==> config.mk <==
export PLATFORM = asap7
export DESIGN_NAME = text_cell_renderer
export DESIGN_NICKNAME = d
export VERILOG_FILES = /design/src/rtl/text_cell_renderer.sv
export SDC_FILE = /design/constraint.sdc
export NUM_CORES = 1
export LEC_CHECK = 0
export BUFFER_PORTS_ARGS = -buffer_cell BUFx2_ASAP7_75t_R
export CAP_MARGIN = 20
export CORE_MARGIN = 3
export CORE_UTILIZATION = 38
export CORNER = WC
export DETAILED_ROUTE_END_ITERATION = 6
export GPL_TIMING_DRIVEN = 1
export PLACE_DENSITY = 0.62
export SYNTH_ARGS = -nofsm -noshare
export SYNTH_HDL_FRONTEND = slang
export SYNTH_SLANG_ARGS = --single-unit
==> constraint.sdc <==
# times in ps, capacitances in fF
create_clock -name clk -period 460 [get_ports clk]
set_input_delay 46 -clock clk [delete_from_list [all_inputs] [get_ports clk]]
set_output_delay 46 -clock clk [all_outputs]
set_load 0.5 [all_outputs]
==> src/rtl/text_cell_renderer.sv <==
// text_cell_renderer
//   Text-mode pixel generator. For each 8-pixel cell it fetches the character
//   code and attribute from screen RAM, then the glyph row from glyph ROM. The
//   glyph row is shifted out LSB-first as 12-bit RGB, 8 clocks after the beam
//   position was sampled.
//
// Ports
//   clk, rst                  pixel clock, synchronous active-high reset
//   posx, posy, active        beam position and display enable
//   frame_start               one-cycle pulse per frame (blink timebase)
//   blink_mode                0: attr[3] is bg intensity, 1: attr[3] is blink
//   cursor_en/_x/_y           underline cursor enable and cell position
//   scr_addr / scr_val        screen RAM address/data (1-cycle read latency)
//   chr_sub_addr / chr_sub    glyph ROM address/data (1-cycle read latency)
//   r_pixel/g_pixel/b_pixel   4-bit colour channels
//   pix_valid                 active delayed by 8 clocks
module text_cell_renderer #(
  parameter int CHAR_H       = 16,
  parameter int COLS         = 80,
  parameter int ROWS         = 30,
  parameter int GLYPH_BASE   = 32,
  parameter int BLINK_FRAMES = 16
) (
  input  logic        clk,
  input  logic        rst,
  input  logic [9:0]  posx,
  input  logic [8:0]  posy,
  input  logic        active,
  input  logic        frame_start,
  input  logic        blink_mode,
  input  logic        cursor_en,
  input  logic [6:0]  cursor_x,
  input  logic [4:0]  cursor_y,
  output logic [15:0] scr_addr,
  input  logic [7:0]  scr_val,
  output logic [11:0] chr_sub_addr,
  input  logic [7:0]  chr_sub,
  output logic [3:0]  r_pixel,
  output logic [3:0]  g_pixel,
  output logic [3:0]  b_pixel,
  output logic        pix_valid
);

  localparam int GLOG = $clog2(CHAR_H);
  localparam int RW   = 9 - GLOG;
  localparam int FCW  = (BLINK_FRAMES > 1) ? $clog2(BLINK_FRAMES) : 1;

  if (2 * COLS * ROWS > 65536) begin : g_bad_geometry
    $error("text_cell_renderer: screen of %0d x %0d cells exceeds 64 KiB screen RAM", COLS, ROWS);
  end

  typedef enum logic [2:0] {
    FETCH_CHR,
    FETCH_ATTR,
    FETCH_GLYPH,
    CAPTURE,
    WAIT
  } state_e;

  state_e         state_q, state_d;
  logic [1:0]     wait_q, wait_d;
  logic [RW-1:0]  row_q, row_d;
  logic [GLOG-1:0] grow_q, grow_d;
  logic           oor_q, oor_d;
  logic           curs_q, curs_d;
  logic           bm_q, bm_d;
  logic [7:0]     code_q, code_d;
  logic [7:0]     attr_q, attr_d;
  logic [15:0]    scr_addr_q, scr_addr_d;
  logic [11:0]    chr_addr_q, chr_addr_d;

  // Fetched cell waiting for the next k=0 load.
  logic [7:0]     pend_glyph_q, pend_glyph_d;
  logic [7:0]     pend_attr_q, pend_attr_d;
  logic           pend_bm_q, pend_bm_d;
  logic           pend_oor_q, pend_oor_d;
  logic           pend_valid_q, pend_valid_d;

  // Cell currently being serialised.
  logic [7:0]     sh_q, sh_d;
  logic [7:0]     dattr_q, dattr_d;
  logic           dbm_q, dbm_d;
  logic           door_q, door_d;
  logic           dvalid_q, dvalid_d;
  logic [2:0]     dcnt_q, dcnt_d;

  logic [7:0]     act_dly_q, act_dly_d;
  logic [FCW-1:0] fcnt_q, fcnt_d;
  logic           phase_q, phase_d;

  logic [3:0]     r_q, r_d, g_q, g_d, b_q, b_d;
  logic           pv_q, pv_d;

  function automatic logic [3:0] chan(input logic c, input logic i);
    return {c, (c & i) ? 3'b111 : 3'b000};
  endfunction

  logic [6:0]     col_in;
  logic [RW-1:0]  row_in;
  logic [GLOG-1:0] grow_in;
  logic [15:0]    idx_w;
  logic [11:0]    glyph_off;
  logic [7:0]     glyph_mod;
  logic           load;
  logic           pix_bit, pix_bm, pix_oor, slot_ok, bg_i;
  logic [7:0]     pix_attr;

  always_comb begin
    state_d      = state_q;
    wait_d       = wait_q;
    row_d        = row_q;
    grow_d       = grow_q;
    oor_d        = oor_q;
    curs_d       = curs_q;
    bm_d         = bm_q;
    code_d       = code_q;
    attr_d       = attr_q;
    scr_addr_d   = scr_addr_q;
    chr_addr_d   = chr_addr_q;
    pend_glyph_d = pend_glyph_q;
    pend_attr_d  = pend_attr_q;
    pend_bm_d    = pend_bm_q;
    pend_oor_d   = pend_oor_q;
    pend_valid_d = pend_valid_q;
    sh_d         = sh_q;
    dattr_d      = dattr_q;
    dbm_d        = dbm_q;
    door_d       = door_q;
    dvalid_d     = dvalid_q;
    dcnt_d       = dcnt_q;
    fcnt_d       = fcnt_q;
    phase_d      = phase_q;
    act_dly_d    = {act_dly_q[6:0], active};

    col_in    = posx[9:3];
    row_in    = posy[8:GLOG];
    grow_in   = posy[GLOG-1:0];
    idx_w     = 16'(row_in) * 16'(COLS) + 16'(col_in);
    glyph_off = 12'({4'b0000, scr_val} - 12'(GLYPH_BASE));
    glyph_mod = chr_sub;
    if (32'(code_q) < GLYPH_BASE) glyph_mod = 8'h00;
    if (curs_q && !phase_q && (32'(grow_q) >= CHAR_H - 2)) glyph_mod = 8'hFF;
    if (bm_q && attr_q[3] && phase_q) glyph_mod = 8'h00;

    // Display stage: the pending cell is loaded at every k=0 edge. The first
    // pixel comes straight from the pending glyph, the rest from the shifter.
    load = (posx[2:0] == 3'd0);
    if (load) begin
      pix_bit      = pend_glyph_q[0];
      pix_attr     = pend_attr_q;
      pix_bm       = pend_bm_q;
      pix_oor      = pend_oor_q;
      slot_ok      = pend_valid_q;
      sh_d         = {1'b0, pend_glyph_q[7:1]};
      dattr_d      = pend_attr_q;
      dbm_d        = pend_bm_q;
      door_d       = pend_oor_q;
      dvalid_d     = pend_valid_q;
      dcnt_d       = 3'd7;
      pend_valid_d = 1'b0;
    end else begin
      pix_bit  = sh_q[0];
      pix_attr = dattr_q;
      pix_bm   = dbm_q;
      pix_oor  = door_q;
      slot_ok  = dvalid_q && (dcnt_q != 3'd0);
      sh_d     = {1'b0, sh_q[7:1]};
      if (dcnt_q != 3'd0) dcnt_d = dcnt_q - 3'd1;
    end

    bg_i = pix_attr[3] & ~pix_bm;
    pv_d = slot_ok && act_dly_q[7];
    r_d  = 4'h0;
    g_d  = 4'h0;
    b_d  = 4'h0;
    if (pv_d && !pix_oor) begin
      if (pix_bit) begin
        r_d = chan(pix_attr[6], pix_attr[7]);
        g_d = chan(pix_attr[5], pix_attr[7]);
        b_d = chan(pix_attr[4], pix_attr[7]);
      end else begin
        r_d = chan(pix_attr[2], bg_i);
        g_d = chan(pix_attr[1], bg_i);
        b_d = chan(pix_attr[0], bg_i);
      end
    end

    // Fetch sequence; runs from the state sequence once started at k=0.
    case (state_q)
      FETCH_CHR: begin
        if (active && (posx[2:0] == 3'd0)) begin
          row_d      = row_in;
          grow_d     = grow_in;
          oor_d      = (32'(col_in) >= COLS) || (32'(row_in) >= ROWS);
          curs_d     = cursor_en && (col_in == cursor_x) && (32'(row_in) == 32'(cursor_y));
          bm_d       = blink_mode;
          scr_addr_d = {idx_w[14:0], 1'b0};
          state_d    = FETCH_ATTR;
        end
      end
      FETCH_ATTR: begin
        scr_addr_d = {scr_addr_q[15:1], 1'b1};
        state_d    = FETCH_GLYPH;
      end
      FETCH_GLYPH: begin
        code_d     = scr_val;
        chr_addr_d = 12'(glyph_off << GLOG) + 12'(grow_q);
        state_d    = CAPTURE;
      end
      CAPTURE: begin
        attr_d  = scr_val;
        wait_d  = 2'd0;
        state_d = WAIT;
      end
      WAIT: begin
        if (wait_q == 2'd0) begin
          pend_glyph_d = glyph_mod;
          pend_attr_d  = attr_q;
          pend_bm_d    = bm_q;
          pend_oor_d   = oor_q;
          pend_valid_d = 1'b1;
        end
        wait_d = wait_q + 2'd1;
        if (wait_q == 2'd3) state_d = FETCH_CHR;
      end
      default: state_d = FETCH_CHR;
    endcase

    if (frame_start) begin
      if (32'(fcnt_q) == BLINK_FRAMES - 1) begin
        fcnt_d  = '0;
        phase_d = ~phase_q;
      end else begin
        fcnt_d = fcnt_q + 1'b1;
      end
    end
  end

  always_ff @(posedge clk) begin
    if (rst) begin
      state_q      <= FETCH_CHR;
      wait_q       <= '0;
      row_q        <= '0;
      grow_q       <= '0;
      oor_q        <= 1'b0;
      curs_q       <= 1'b0;
      bm_q         <= 1'b0;
      code_q       <= '0;
      attr_q       <= '0;
      scr_addr_q   <= '0;
      chr_addr_q   <= '0;
      pend_glyph_q <= '0;
      pend_attr_q  <= '0;
      pend_bm_q    <= 1'b0;
      pend_oor_q   <= 1'b0;
      pend_valid_q <= 1'b0;
      sh_q         <= '0;
      dattr_q      <= '0;
      dbm_q        <= 1'b0;
      door_q       <= 1'b0;
      dvalid_q     <= 1'b0;
      dcnt_q       <= '0;
      act_dly_q    <= '0;
      fcnt_q       <= '0;
      phase_q      <= 1'b0;
      r_q          <= '0;
      g_q          <= '0;
      b_q          <= '0;
      pv_q         <= 1'b0;
    end else begin
      state_q      <= state_d;
      wait_q       <= wait_d;
      row_q        <= row_d;
      grow_q       <= grow_d;
      oor_q        <= oor_d;
      curs_q       <= curs_d;
      bm_q         <= bm_d;
      code_q       <= code_d;
      attr_q       <= attr_d;
      scr_addr_q   <= scr_addr_d;
      chr_addr_q   <= chr_addr_d;
      pend_glyph_q <= pend_glyph_d;
      pend_attr_q  <= pend_attr_d;
      pend_bm_q    <= pend_bm_d;
      pend_oor_q   <= pend_oor_d;
      pend_valid_q <= pend_valid_d;
      sh_q         <= sh_d;
      dattr_q      <= dattr_d;
      dbm_q        <= dbm_d;
      door_q       <= door_d;
      dvalid_q     <= dvalid_d;
      dcnt_q       <= dcnt_d;
      act_dly_q    <= act_dly_d;
      fcnt_q       <= fcnt_d;
      phase_q      <= phase_d;
      r_q          <= r_d;
      g_q          <= g_d;
      b_q          <= b_d;
      pv_q         <= pv_d;
    end
  end

  assign scr_addr     = scr_addr_q;
  assign chr_sub_addr = chr_addr_q;
  assign r_pixel      = r_q;
  assign g_pixel      = g_q;
  assign b_pixel      = b_q;
  assign pix_valid    = pv_q;

endmodule

==> results.md, run 1 <==
- Run status: complete, no violations
- Nature of the critical path endpoint: register
- Antenna fix cells: 0
- Hold WS: 8.46 ps
- Core area: 194 um2
- Ports: 94
- Die height: 20.2 um
- Post-synthesis compound-gate area fraction: 19.0%
- Worst-margin pin slew: 221 ps
- Area leader, netlist: DFFHQNx1
- DR pass1 iterations: 4
- Drt drc: 0
- Detailed Place HPWL: 1.17 mm
- Clock buffer depth: 2
- CTS buffer count: 9
- Post-CTS setup buffer count: 0
- Xor/xnor share of the synthesized area: 4.23%
- Mapped Area: 76.3 um2
- Seq cells post-synth: 108
- Placed Area: 80.7 um2
- Global-route wire length before repair: 2.37 mm
- Largest family of logic cells by synthesized area: simple AND/OR/NAND/NOR gates
- Vias: 4823
- Cts repair resizes: 0
- Unrepaired setup endpoints after global routing: no
- Register area share after synthesis: 41.3%
- Post-Syn Instances: 600
- Post-synth top flop: DFFHQNx1
- Critical Path Source Type: register
- VDD IR max: 2.15 mV
- Final Cycle Share: 89.1%
- Antenna Nets Post-Route: 0
- Synth top area cells: DFFHQNx1 (41%), OA211x2 (7.8%), BUFx2 (7.6%)
- Max-slew violation count: 0
- CTS sink count: 108
- Kind of critical path: reg2reg
- Non-Filler Instances: 764
- Routed wire length: 1.49 mm
- R2R Path Start: state_q[1]$_SDFFE_PP0P_
- Ys async rst share: 0%
- Sum Neg Setup Slack: 0 ps
- Top cells by count, synth: DFFHQNx1 (108), BUFx2 (80), INVx1 (74)
- Cell with the most instances after synthesis: DFFHQNx1
- Gpl congestion: 0.554
- Wire length per cell: 1.95 um
- Minimum clock period: 410 ps
- Max-cap viol count: 0
- Chip width: 20.2 um
- Worst-path clk slew: 44 ps
- Worst clock skew: 6.29 ps
- Worst Path Arrival: 487 ps
- Initial Utilization: 39.3%
- Cell Rows: 51
- Synthesized-area fraction occupied by adder cells: 0.975%
- Post-layout util: 43.6%
- Nets@finish: 713
- P&R area growth vs syn: 11.0%
- Simple-Gate Fraction of Synth Area: 21.0%
- Ys Warns: 1
- H-tree levels: 3
- Count of cell types in the netlist: 34
- Skew-Pair Late Insertion Delay: 98 ps
- Pin count of the biggest net entering global routing: 38
- I/O Buffers: 90
- CP required: 537 ps
- Final Hold Vio Count: 0
- TritonCTS clock tree: done
- Finish-stage setup viols: 0
- Leak: 1100 nW
- Worst min path class: in2reg
- Fraction of layout cells with a size suffix above 1: 42.9%
- Synthesized area per cell: 0.127 um2
- Hold Buf Count CTS: 19
- GRT Util Overall: 4.48%
- Post-route cell area: 84.7 um2
- Cell Pwr Density: 4990 mW/mm2
- Iter 0 DRT Violations: 201
- Full die area: 407 um2
- Cells after DPL: 724
- Gr ovfl total: 0
- Hold path startpoint: active
- Max FO, Critical Path: 16
- FMAX: 2.44 GHz
- Root buffer cell: BUFx4
- Vias per inst: 6.31
- Vias in the first global route: 4807
- Post-synth top area share: 41.3%
- Worst Setup SP: state_q[1]$_SDFFE_PP0P_
- Slew Limit Headroom: 30.8%
==> layout by cell type, fill, tap and decap left out, types with 4 or more instances in the layout <==
master	netlist	final
XNOR2x2	9	9
DFFHQNx1	108	108
AND4x1	4	4
INVx1	74	73
XOR2x2	10	10
OR3x1	29	29
AOI21x1	13	13
AO21x1	18	18
BUFx2	80	131
OA211x2	51	51
NAND2x1	42	42
AND2x2	30	29
NOR2x1	41	41
OA21x2	20	20
OR4x1	7	7
OR2x2	4	4
AND3x1	10	10
OAI21x1	8	8
OAI22x1	12	12
BUFx4	0	9
==> kinds of logic (layout without fill, tap and decap cells) <==
logic type                 count (synthesis)  in the layout
other                                      1              3
xor gates and xnor gates                  20             20
adders and majority gates                  4              4
buffers and inverters                    165            225
AOI/OAI and AO/OA                        126            126
DFF                                      108            108
and+or+nand+nor                          176            176
==> stage by stage <==
step                      setup WS [ps]  total power [mW]
final                              50.0             0.423
after global placement            -33.8             0.296
after global routing               34.6             0.436
after detailed placement          -36.0             0.297
after CTS                          49.4             0.425
after floorplan                   -1.42             0.286
==> layout make-up <==
class	count	area (um2)
tie	3	0.131
clock buffer	13	1.79
sequential	108	31.5
inverter	74	3.25
multi-input combinational	326	34.6
fill	990	109
timing repair buffer	135	9.99
clock inverter	3	0.467
tap	102	2.97
==> report_power, final <==
| group | switching (mW) | total, mW | internal [mW] |
|---|---|---|---|
| Sequential | 0.00317 | 0.229 | 0.226 |
| Combinational | 0.0290 | 0.0608 | 0.0310 |
| Clock | 0.0717 | 0.133 | 0.0609 |
==> path summary, 6_finish.rpt <==
path	endpoint	slack, ps	cells past startpoint
hold / removal	act_dly_q[0]$_SDFF_PP0_	8	3
setup reg to reg	attr_q[3]$_SDFFE_PP0P_	50	4
setup / recovery	attr_q[3]$_SDFFE_PP0P_	50	4
hold reg to reg	act_dly_q[4]$_SDFF_PP0_	72	1
==> routing by layer <==
layer  vias to the layer above  global-route usage, %  part of all wire, %  wire length (um)
M7                           -                      0                    0                 0
M4                          90                   2.43                  9.9               147
M5                           0                   3.05                   10               150
M1                        2007                      -                    -                 -
M2                        2541                   8.71                   37               553
M3                         185                   8.04                   43               640
M6                           0                      0                    0                 0
==> critical path, cell delays in order, from the launching register on <==
cell and delay, ps:
DFFHQNx1 87, BUFx2 66, NOR2x1 53, NAND2x1 106, OA211x2 73
==> sequential cells by signal, indices dropped and copies added (netlist names), 3 cells and up <==
register	count
dattr_q	8
act_dly_q	8
grow_q	4
pend_glyph_q	8
state_q	3
scr_addr	13
pend_attr_q	8
code_q	8
sh_q	7
chr_sub_addr	7
fcnt_q	4
dcnt_q	3
attr_q	8
Note: power is estimated with default switching activity, not from simulation.
==> run 2, diff against run 1 <==
Settings changed: CELL_PAD_IN_SITES_DETAIL_PLACEMENT set to 1, CELL_PAD_IN_SITES_GLOBAL_PLACEMENT set to 2, CORE_UTILIZATION 38 to 33, PLACE_DENSITY 0.62 to 0.78.
==> run 2 against run 1 <==
  * Final cell count increased by 0.92%
  * Core utilization decreased by 6.2 points
  * Clock power decreased by 14%
  * Die area increased by 11%
  * Flip-flop and latch count unchanged
  * Non-clock buffer count decreased by 1
  * Total power decreased by 4.0%
  * Critical path depth unchanged
  * Global-route usage decreased by 0.15 points
  * Maximum frequency decreased by 2.6%
  * Design area decreased by 0.36%
  * Critical path type unchanged
  * Largest cell class unchanged
==> results.md, run 2 (same netlist as run 1, synthesis figures left out) <==
- VDD IR max: 1.32 mV (was 2.15 mV)
- Unrepaired setup endpoints after global routing: no (unchanged)
- CP required: 534 ps (was 537 ps)
- Vias in the first global route: 4969 (was 4807)
- Most frequent cells in the layout: BUFx2 (131), DFFHQNx1 (108), INVx1 (73), OA211x2 (51), NAND2x1 (42) (unchanged)
- Gpl congestion: 0.527 (was 0.554)
- Combinational Power Share: 15.1% (was 14.4%)
- Cell Rows: 55 (was 51)
- Core area: 225 um2 (was 194 um2)
- Initial Utilization: 33.8% (was 39.3%)
- Nature of the critical path endpoint: register (unchanged)
- GRT Util Overall: 4.33% (was 4.48%)
- Final Cycle Share: 91.5% (was 89.1%)
- Die height: 21.2 um (was 20.2 um)
- Worst-margin pin slew: 211 ps (was 221 ps)
- Gr ovfl total: 0 (unchanged)
- Root buffer cell: BUFx4 (unchanged)
- Finish-stage setup viols: 0 (unchanged)
- Seq pwr share: 56.5% (was 54.2%)
- Cell Pwr Density: 4810 mW/mm2 (was 4990 mW/mm2)
- Routed wire length: 1.62 mm (was 1.49 mm)
- Vias: 4806 (was 4823)
- Sw Pwr: 101 uW (was 104 uW)
- R2R Path Start: state_q[1]$_SDFFE_PP0P_ (unchanged)
- Wire length per cell: 2.10 um (was 1.95 um)
- Antenna fix cells: 0 (unchanged)
- Worst min path class: in2reg (unchanged)
- Cts repair resizes: 0 (unchanged)
- TritonCTS clock tree: done (unchanged)
- Worst-path clk slew: 44 ps (about the same)
- Max-slew violation count: 0 (unchanged)
- Clock buffer depth: 2 (unchanged)
- Leak: 1090 nW (was 1100 nW)
- Final Hold Vio Count: 0 (unchanged)
- Drt drc: 0 (unchanged)
- Worst clock skew: 7.64 ps (was 6.29 ps)
- Max-cap viol count: 0 (unchanged)
- Most common cell after layout, fill and taps aside: BUFx2 (unchanged)
- Total Power: 406 uW (was 423 uW)
- Max FO, Critical Path: 16 (unchanged)
- Iter 0 DRT Violations: 94 (was 201)
- Nets@finish: 712 (was 713)
- Ports: 94 (unchanged)
- Minimum clock period: 421 ps (was 410 ps)
- Vias per inst: 6.23 (was 6.31)
- H-tree levels: 3 (unchanged)
- Post-CTS setup buffer count: 0 (unchanged)
- Critical Path Source Type: register (unchanged)
- CTS buffer count: 9 (unchanged)
- Global-route wire length before repair: 2.53 mm (was 2.37 mm)
- CTS sink count: 108 (unchanged)
- Net Sw Frac: 25.0% (was 24.6%)
- R2r worst-path depth: 4 (unchanged)
- DR pass1 iterations: 4 (unchanged)
- Non-Filler Instances: 771 (was 764)
- P&R area growth vs syn: 10.6% (was 11.0%)
- Max reg flops: 13 (unchanged)
- FMAX: 2.38 GHz (was 2.44 GHz)
- Slew Limit Headroom: 34.2% (was 30.8%)
- Detailed Place HPWL: 1.28 mm (was 1.17 mm)
- Pin count of the biggest net entering global routing: 49 (was 38)
- Cell-internal power: 303 uW (was 318 uW)
- Kind of critical path: reg2reg (unchanged)
- I/O Buffers: 90 (unchanged)
- Hold WS: 5.71 ps (was 8.46 ps)
- Worst Hold End: pend_glyph_q[1]$_SDFFE_PP0P_ (was act_dly_q[0]$_SDFF_PP0_)
- Cells after DPL: 730 (was 724)
- Skew-Pair Late Insertion Delay: 98 ps (about the same)
- Antenna Nets Post-Route: 0 (unchanged)
- Worst r2r dst: attr_q[0]$_SDFFE_PP0P_ (was attr_q[3]$_SDFFE_PP0P_)
- Fraction of layout cells with a size suffix above 1: 42.8% (was 42.9%)
- Full die area: 449 um2 (was 407 um2)
- Min-Delay Path Depth: 4 (was 3)
- Run status: complete, no violations (unchanged)
- Chip width: 21.2 um (was 20.2 um)
- Hold path startpoint: chr_sub[1] (was active)
- Reg2reg setup slack: 39 ps (was 50 ps)
- Clk pwr share: 28.4% (was 31.4%)
- Worst Path Arrival: 495 ps (was 487 ps)
-- run 2: cell count changes in the layout (fill, tap and decap cells not counted) --
cell	delta
BUFx24	-1
BUFx5	-1
BUFx6f	+2
CKINVDCx5p33	-1
INVx3	-1
INVx6	+1
-- run 2: final cells by class --
type / count / area (um2)
fillers: 1360 / 141
multi-input cells: 326 / 34.6
flip-flops and latches: 108 / 31.5
repair buffers: 134 / 10.0
inverters: 74 / 3.25
well taps: 110 / 3.21
clock buffers: 14 / 1.50
clock inverters: 2 / 0.190
tie cells: 3 / 0.131
-- run 2: worst max-delay path by stage --
stage / startpoint / to / slack (ps) / cells past startpoint
floorplan: posy[6] / scr_addr[10]$_SDFFE_PP0P_ / -1 / 7
global placement: posy[4] / scr_addr[10]$_SDFFE_PP0P_ / -35 / 7
detailed placement: posy[4] / scr_addr[10]$_SDFFE_PP0P_ / -38 / 7
CTS: state_q[1]$_SDFFE_PP0P_ / attr_q[0]$_SDFFE_PP0P_ / 41 / 4
global route: state_q[1]$_SDFFE_PP0P_ / attr_q[0]$_SDFFE_PP0P_ / 28 / 4
finish: state_q[1]$_SDFFE_PP0P_ / attr_q[0]$_SDFFE_PP0P_ / 39 / 4
-- run 2: per-stage QoR --
stage | worst slack (ps) | util [%] | instance area (um2) | TNS (ps)
4_1_cts | 41.1 | 37.2 | 83.8 | 0
6_report | 39.2 | 37.4 | 84.4 | 0
3_3_place_gp | -35.2 | 35.9 | 80.8 | -43.6
3_5_place_dp | -38.3 | 35.9 | 80.8 | -58.9
2_1_floorplan | -1.42 | - | 76.5 | -1.42
5_1_grt | 28.3 | 37.4 | 84.4 | 0
-- run 2: critical path: stages (launching register included) --
cell and delay, ps:
DFFHQNx1 88, BUFx2 67, NOR2x1 53, NAND2x1 112
OA211x2 74
-- run 2: per-layer routing --
| layer | wire length (um) | share of wire, % | global-route usage (%) |
|---|---|---|---|
| M2 | 585 | 36 | 8.02 |
| M3 | 728 | 45 | 8.07 |
| M4 | 166 | 10 | 2.79 |
| M5 | 139 | 8.6 | 2.51 |
| M6 | 0 | 0 | 0 |
| M7 | 0 | 0 | 0 |
-- run 2: power groups by stage --
stage / combinational (mW) / sequential, mW / clock [mW]
floorplan: 0.0476 / 0.239 / 0
global placement: 0.0578 / 0.239 / 0
detailed placement: 0.0588 / 0.239 / 0
CTS: 0.0610 / 0.229 / 0.118
global route: 0.0650 / 0.230 / 0.125
finish: 0.0611 / 0.229 / 0.115
-- run 2: timing repair --
action | CTS | global route
hold buffers | 17 | 8
setup endpoints to repair | 0 | 0
hold endpoints to repair | 19 | 9
==> run 3, diff against run 2 <==
Settings changed: PLACE_DENSITY 0.78 to 0.81.
==> run 3 against run 2 <==
  * Wire length increased by 0.37%
  * Critical path type unchanged
  * First-iteration DRC count increased by 20%
  * Die area unchanged
  * Core utilization decreased by 0.12 points
  * Via count decreased by 1.2%
==> results.md, run 3 (same netlist as run 1, synthesis figures left out) <==
- Register area: 31.5 um2 (unchanged)
- Worst min path class: in2reg (unchanged)
- GRT Util Overall: 4.33% (about the same)
- VDD IR max: 1.35 mV (was 1.32 mV)
- Die height: 21.2 um (unchanged)
- I/O Buffers: 90 (unchanged)
- Sw Pwr: 102 uW (was 101 uW)
- Pre-CTS setup slack: -41.6 ps (was -38.3 ps)
- Seq pwr share: 57.1% (was 56.5%)
- Wire length per cell: 2.13 um (was 2.10 um)
- Area of the multi-input gates: 34.6 um2 (unchanged)
- Kind of critical path: reg2reg (unchanged)
- Vias: 4748 (was 4806)
- Minimum clock period: 429 ps (was 421 ps)
- Final worst slack: 31.0 ps (was 39.2 ps)
- Skew-Pair Late Insertion Delay: 97 ps (was 98 ps)
- Detailed Place HPWL: 1.28 mm (about the same)
- Antenna fix cells: 0 (unchanged)
- Gr ovfl total: 0 (unchanged)
- Nets@finish: 706 (was 712)
- Most frequent cells in the layout: BUFx2 (123), DFFHQNx1 (108), INVx1 (73), OA211x2 (51), NAND2x1 (42) (was BUFx2 (131), DFFHQNx1 (108), INVx1 (73), OA211x2 (51), NAND2x1 (42))
- Max reg flops: 13 (unchanged)
- Combinational Power Share: 15.1% (about the same)
- CTS buffer count: 9 (unchanged)
- H-tree levels: 3 (unchanged)
- Net Sw Frac: 25.5% (was 25.0%)
- # fillers: 1332 (was 1360)
- CP required: 536 ps (was 534 ps)
- Cell-internal power: 299 uW (was 303 uW)
- Ports: 94 (unchanged)
- Vias per inst: 6.21 (was 6.23)
- Gpl congestion: 0.535 (was 0.527)
- Final Hold Vio Count: 0 (unchanged)
- Fraction of layout cells with a size suffix above 1: 42.2% (was 42.8%)
- Post-CTS setup buffer count: 0 (unchanged)
- Nature of the critical path endpoint: register (unchanged)
- Leak: 1080 nW (was 1090 nW)
- Global-route wire length before repair: 2.55 mm (was 2.53 mm)
- TritonCTS clock tree: done (unchanged)
- Iter 0 DRT Violations: 113 (was 94)
- Hold WS: 7.90 ps (was 5.71 ps)
- Max-slew violation count: 0 (unchanged)
- Worst clock skew: 6.50 ps (was 7.64 ps)
- Worst-path clk slew: 45 ps (was 44 ps)
- Routed wire length: 1.63 mm (was 1.62 mm)
- CTS sink count: 108 (unchanged)
- Max FO, Critical Path: 16 (unchanged)
- Slew Limit Headroom: 29.0% (was 34.2%)
- Chip width: 21.2 um (unchanged)
- Worst Path Arrival: 505 ps (was 495 ps)
- DR pass1 iterations: 4 (unchanged)
- P&R area growth vs syn: 10.3% (was 10.6%)
- Core area: 225 um2 (unchanged)
- Run status: complete, no violations (unchanged)
- Total Power: 402 uW (was 406 uW)
- Critical Path Source Type: register (unchanged)
- Clock buffer depth: 2 (unchanged)
- Worst-margin pin slew: 227 ps (was 211 ps)
- Cell Pwr Density: 4780 mW/mm2 (was 4810 mW/mm2)
- Initial Utilization: 33.8% (unchanged)
- Root buffer cell: BUFx4 (unchanged)
- Cell Rows: 55 (unchanged)
- Antenna Nets Post-Route: 0 (unchanged)
- Unrepaired setup endpoints after global routing: no (unchanged)
- Vias in the first global route: 4915 (was 4969)
- Most common cell after layout, fill and taps aside: BUFx2 (unchanged)
- Pin count of the biggest net entering global routing: 41 (was 49)
- Final Cycle Share: 93.3% (was 91.5%)
- Finish-stage setup viols: 0 (unchanged)
- Max-cap viol count: 0 (unchanged)
- Clk pwr share: 27.9% (was 28.4%)
- Full die area: 449 um2 (unchanged)
- FMAX: 2.33 GHz (was 2.38 GHz)
- Drt drc: 0 (unchanged)
-- run 3: layout make-up --
cell class	instances	area share (%)
repair buffers	128	11.5
clock inverters	2	0.468
tie cells	3	0.156
inverters	74	3.87
flip-flops and latches	108	37.4
well taps	110	3.81
clock buffers	13	1.65
multi-input cells	326	41.1
-- run 3: worst paths after layout --
path,depth (start not counted),end,slack [ps],start
setup / recovery,4,attr_q[2]$_SDFFE_PP0P_,31,state_q[1]$_SDFFE_PP0P_
hold / removal,4,pend_glyph_q[6]$_SDFFE_PP0P_,8,chr_sub[6]
setup reg to reg,4,attr_q[2]$_SDFFE_PP0P_,31,state_q[1]$_SDFFE_PP0P_
hold reg to reg,1,act_dly_q[7]$_SDFF_PP0_,73,act_dly_q[6]$_SDFF_PP0_
-- run 3: metrics by stage --
| step | setup TNS [ps] | util (%) | area (um2) | cells |
|---|---|---|---|---|
| detailed placement | -63.8 | 35.9 | 80.8 | 728 |
| global route | 0 | 37.3 | 84.1 | 764 |
| floorplan | -1.42 | - | 76.5 | 602 |
| global placement | -43.5 | 35.9 | 80.8 | 728 |
| CTS | 0 | 37.1 | 83.7 | 758 |
| finish | 0 | 37.3 | 84.1 | 764 |
-- run 3: repair_timing --
item,in CTS,in global routing
endpoints found under the hold margin,17,6
hold buffers,15,6
resized for setup,0,0
-- run 3: power groups by stage --
stage | Clock [mW] | Combinational [mW] | Sequential [mW]
6_report | 0.112 | 0.0606 | 0.229
5_1_grt | 0.121 | 0.0641 | 0.230
3_3_place_gp | 0 | 0.0574 | 0.239
2_1_floorplan | 0 | 0.0476 | 0.239
4_1_cts | 0.115 | 0.0605 | 0.229
3_5_place_dp | 0 | 0.0585 | 0.239
-- run 3: critical path: stages, from the launching register on --
cell      delay (ps)
DFFHQNx1         109
BUFx2             67
NOR2x1            47
NAND2x1          110
OA211x2           74
-- run 3: metal layers --
metal / GRT usage [%] / vias up / wire length [um]
M4: 2.14 / 81 / 139
M6: 0 / 0 / 0
M5: 2.67 / 0 / 137
M1: - / 1993 / -
M7: 0 / - / 0
M3: 8.36 / 158 / 745
M2: 8.13 / 2516 / 603
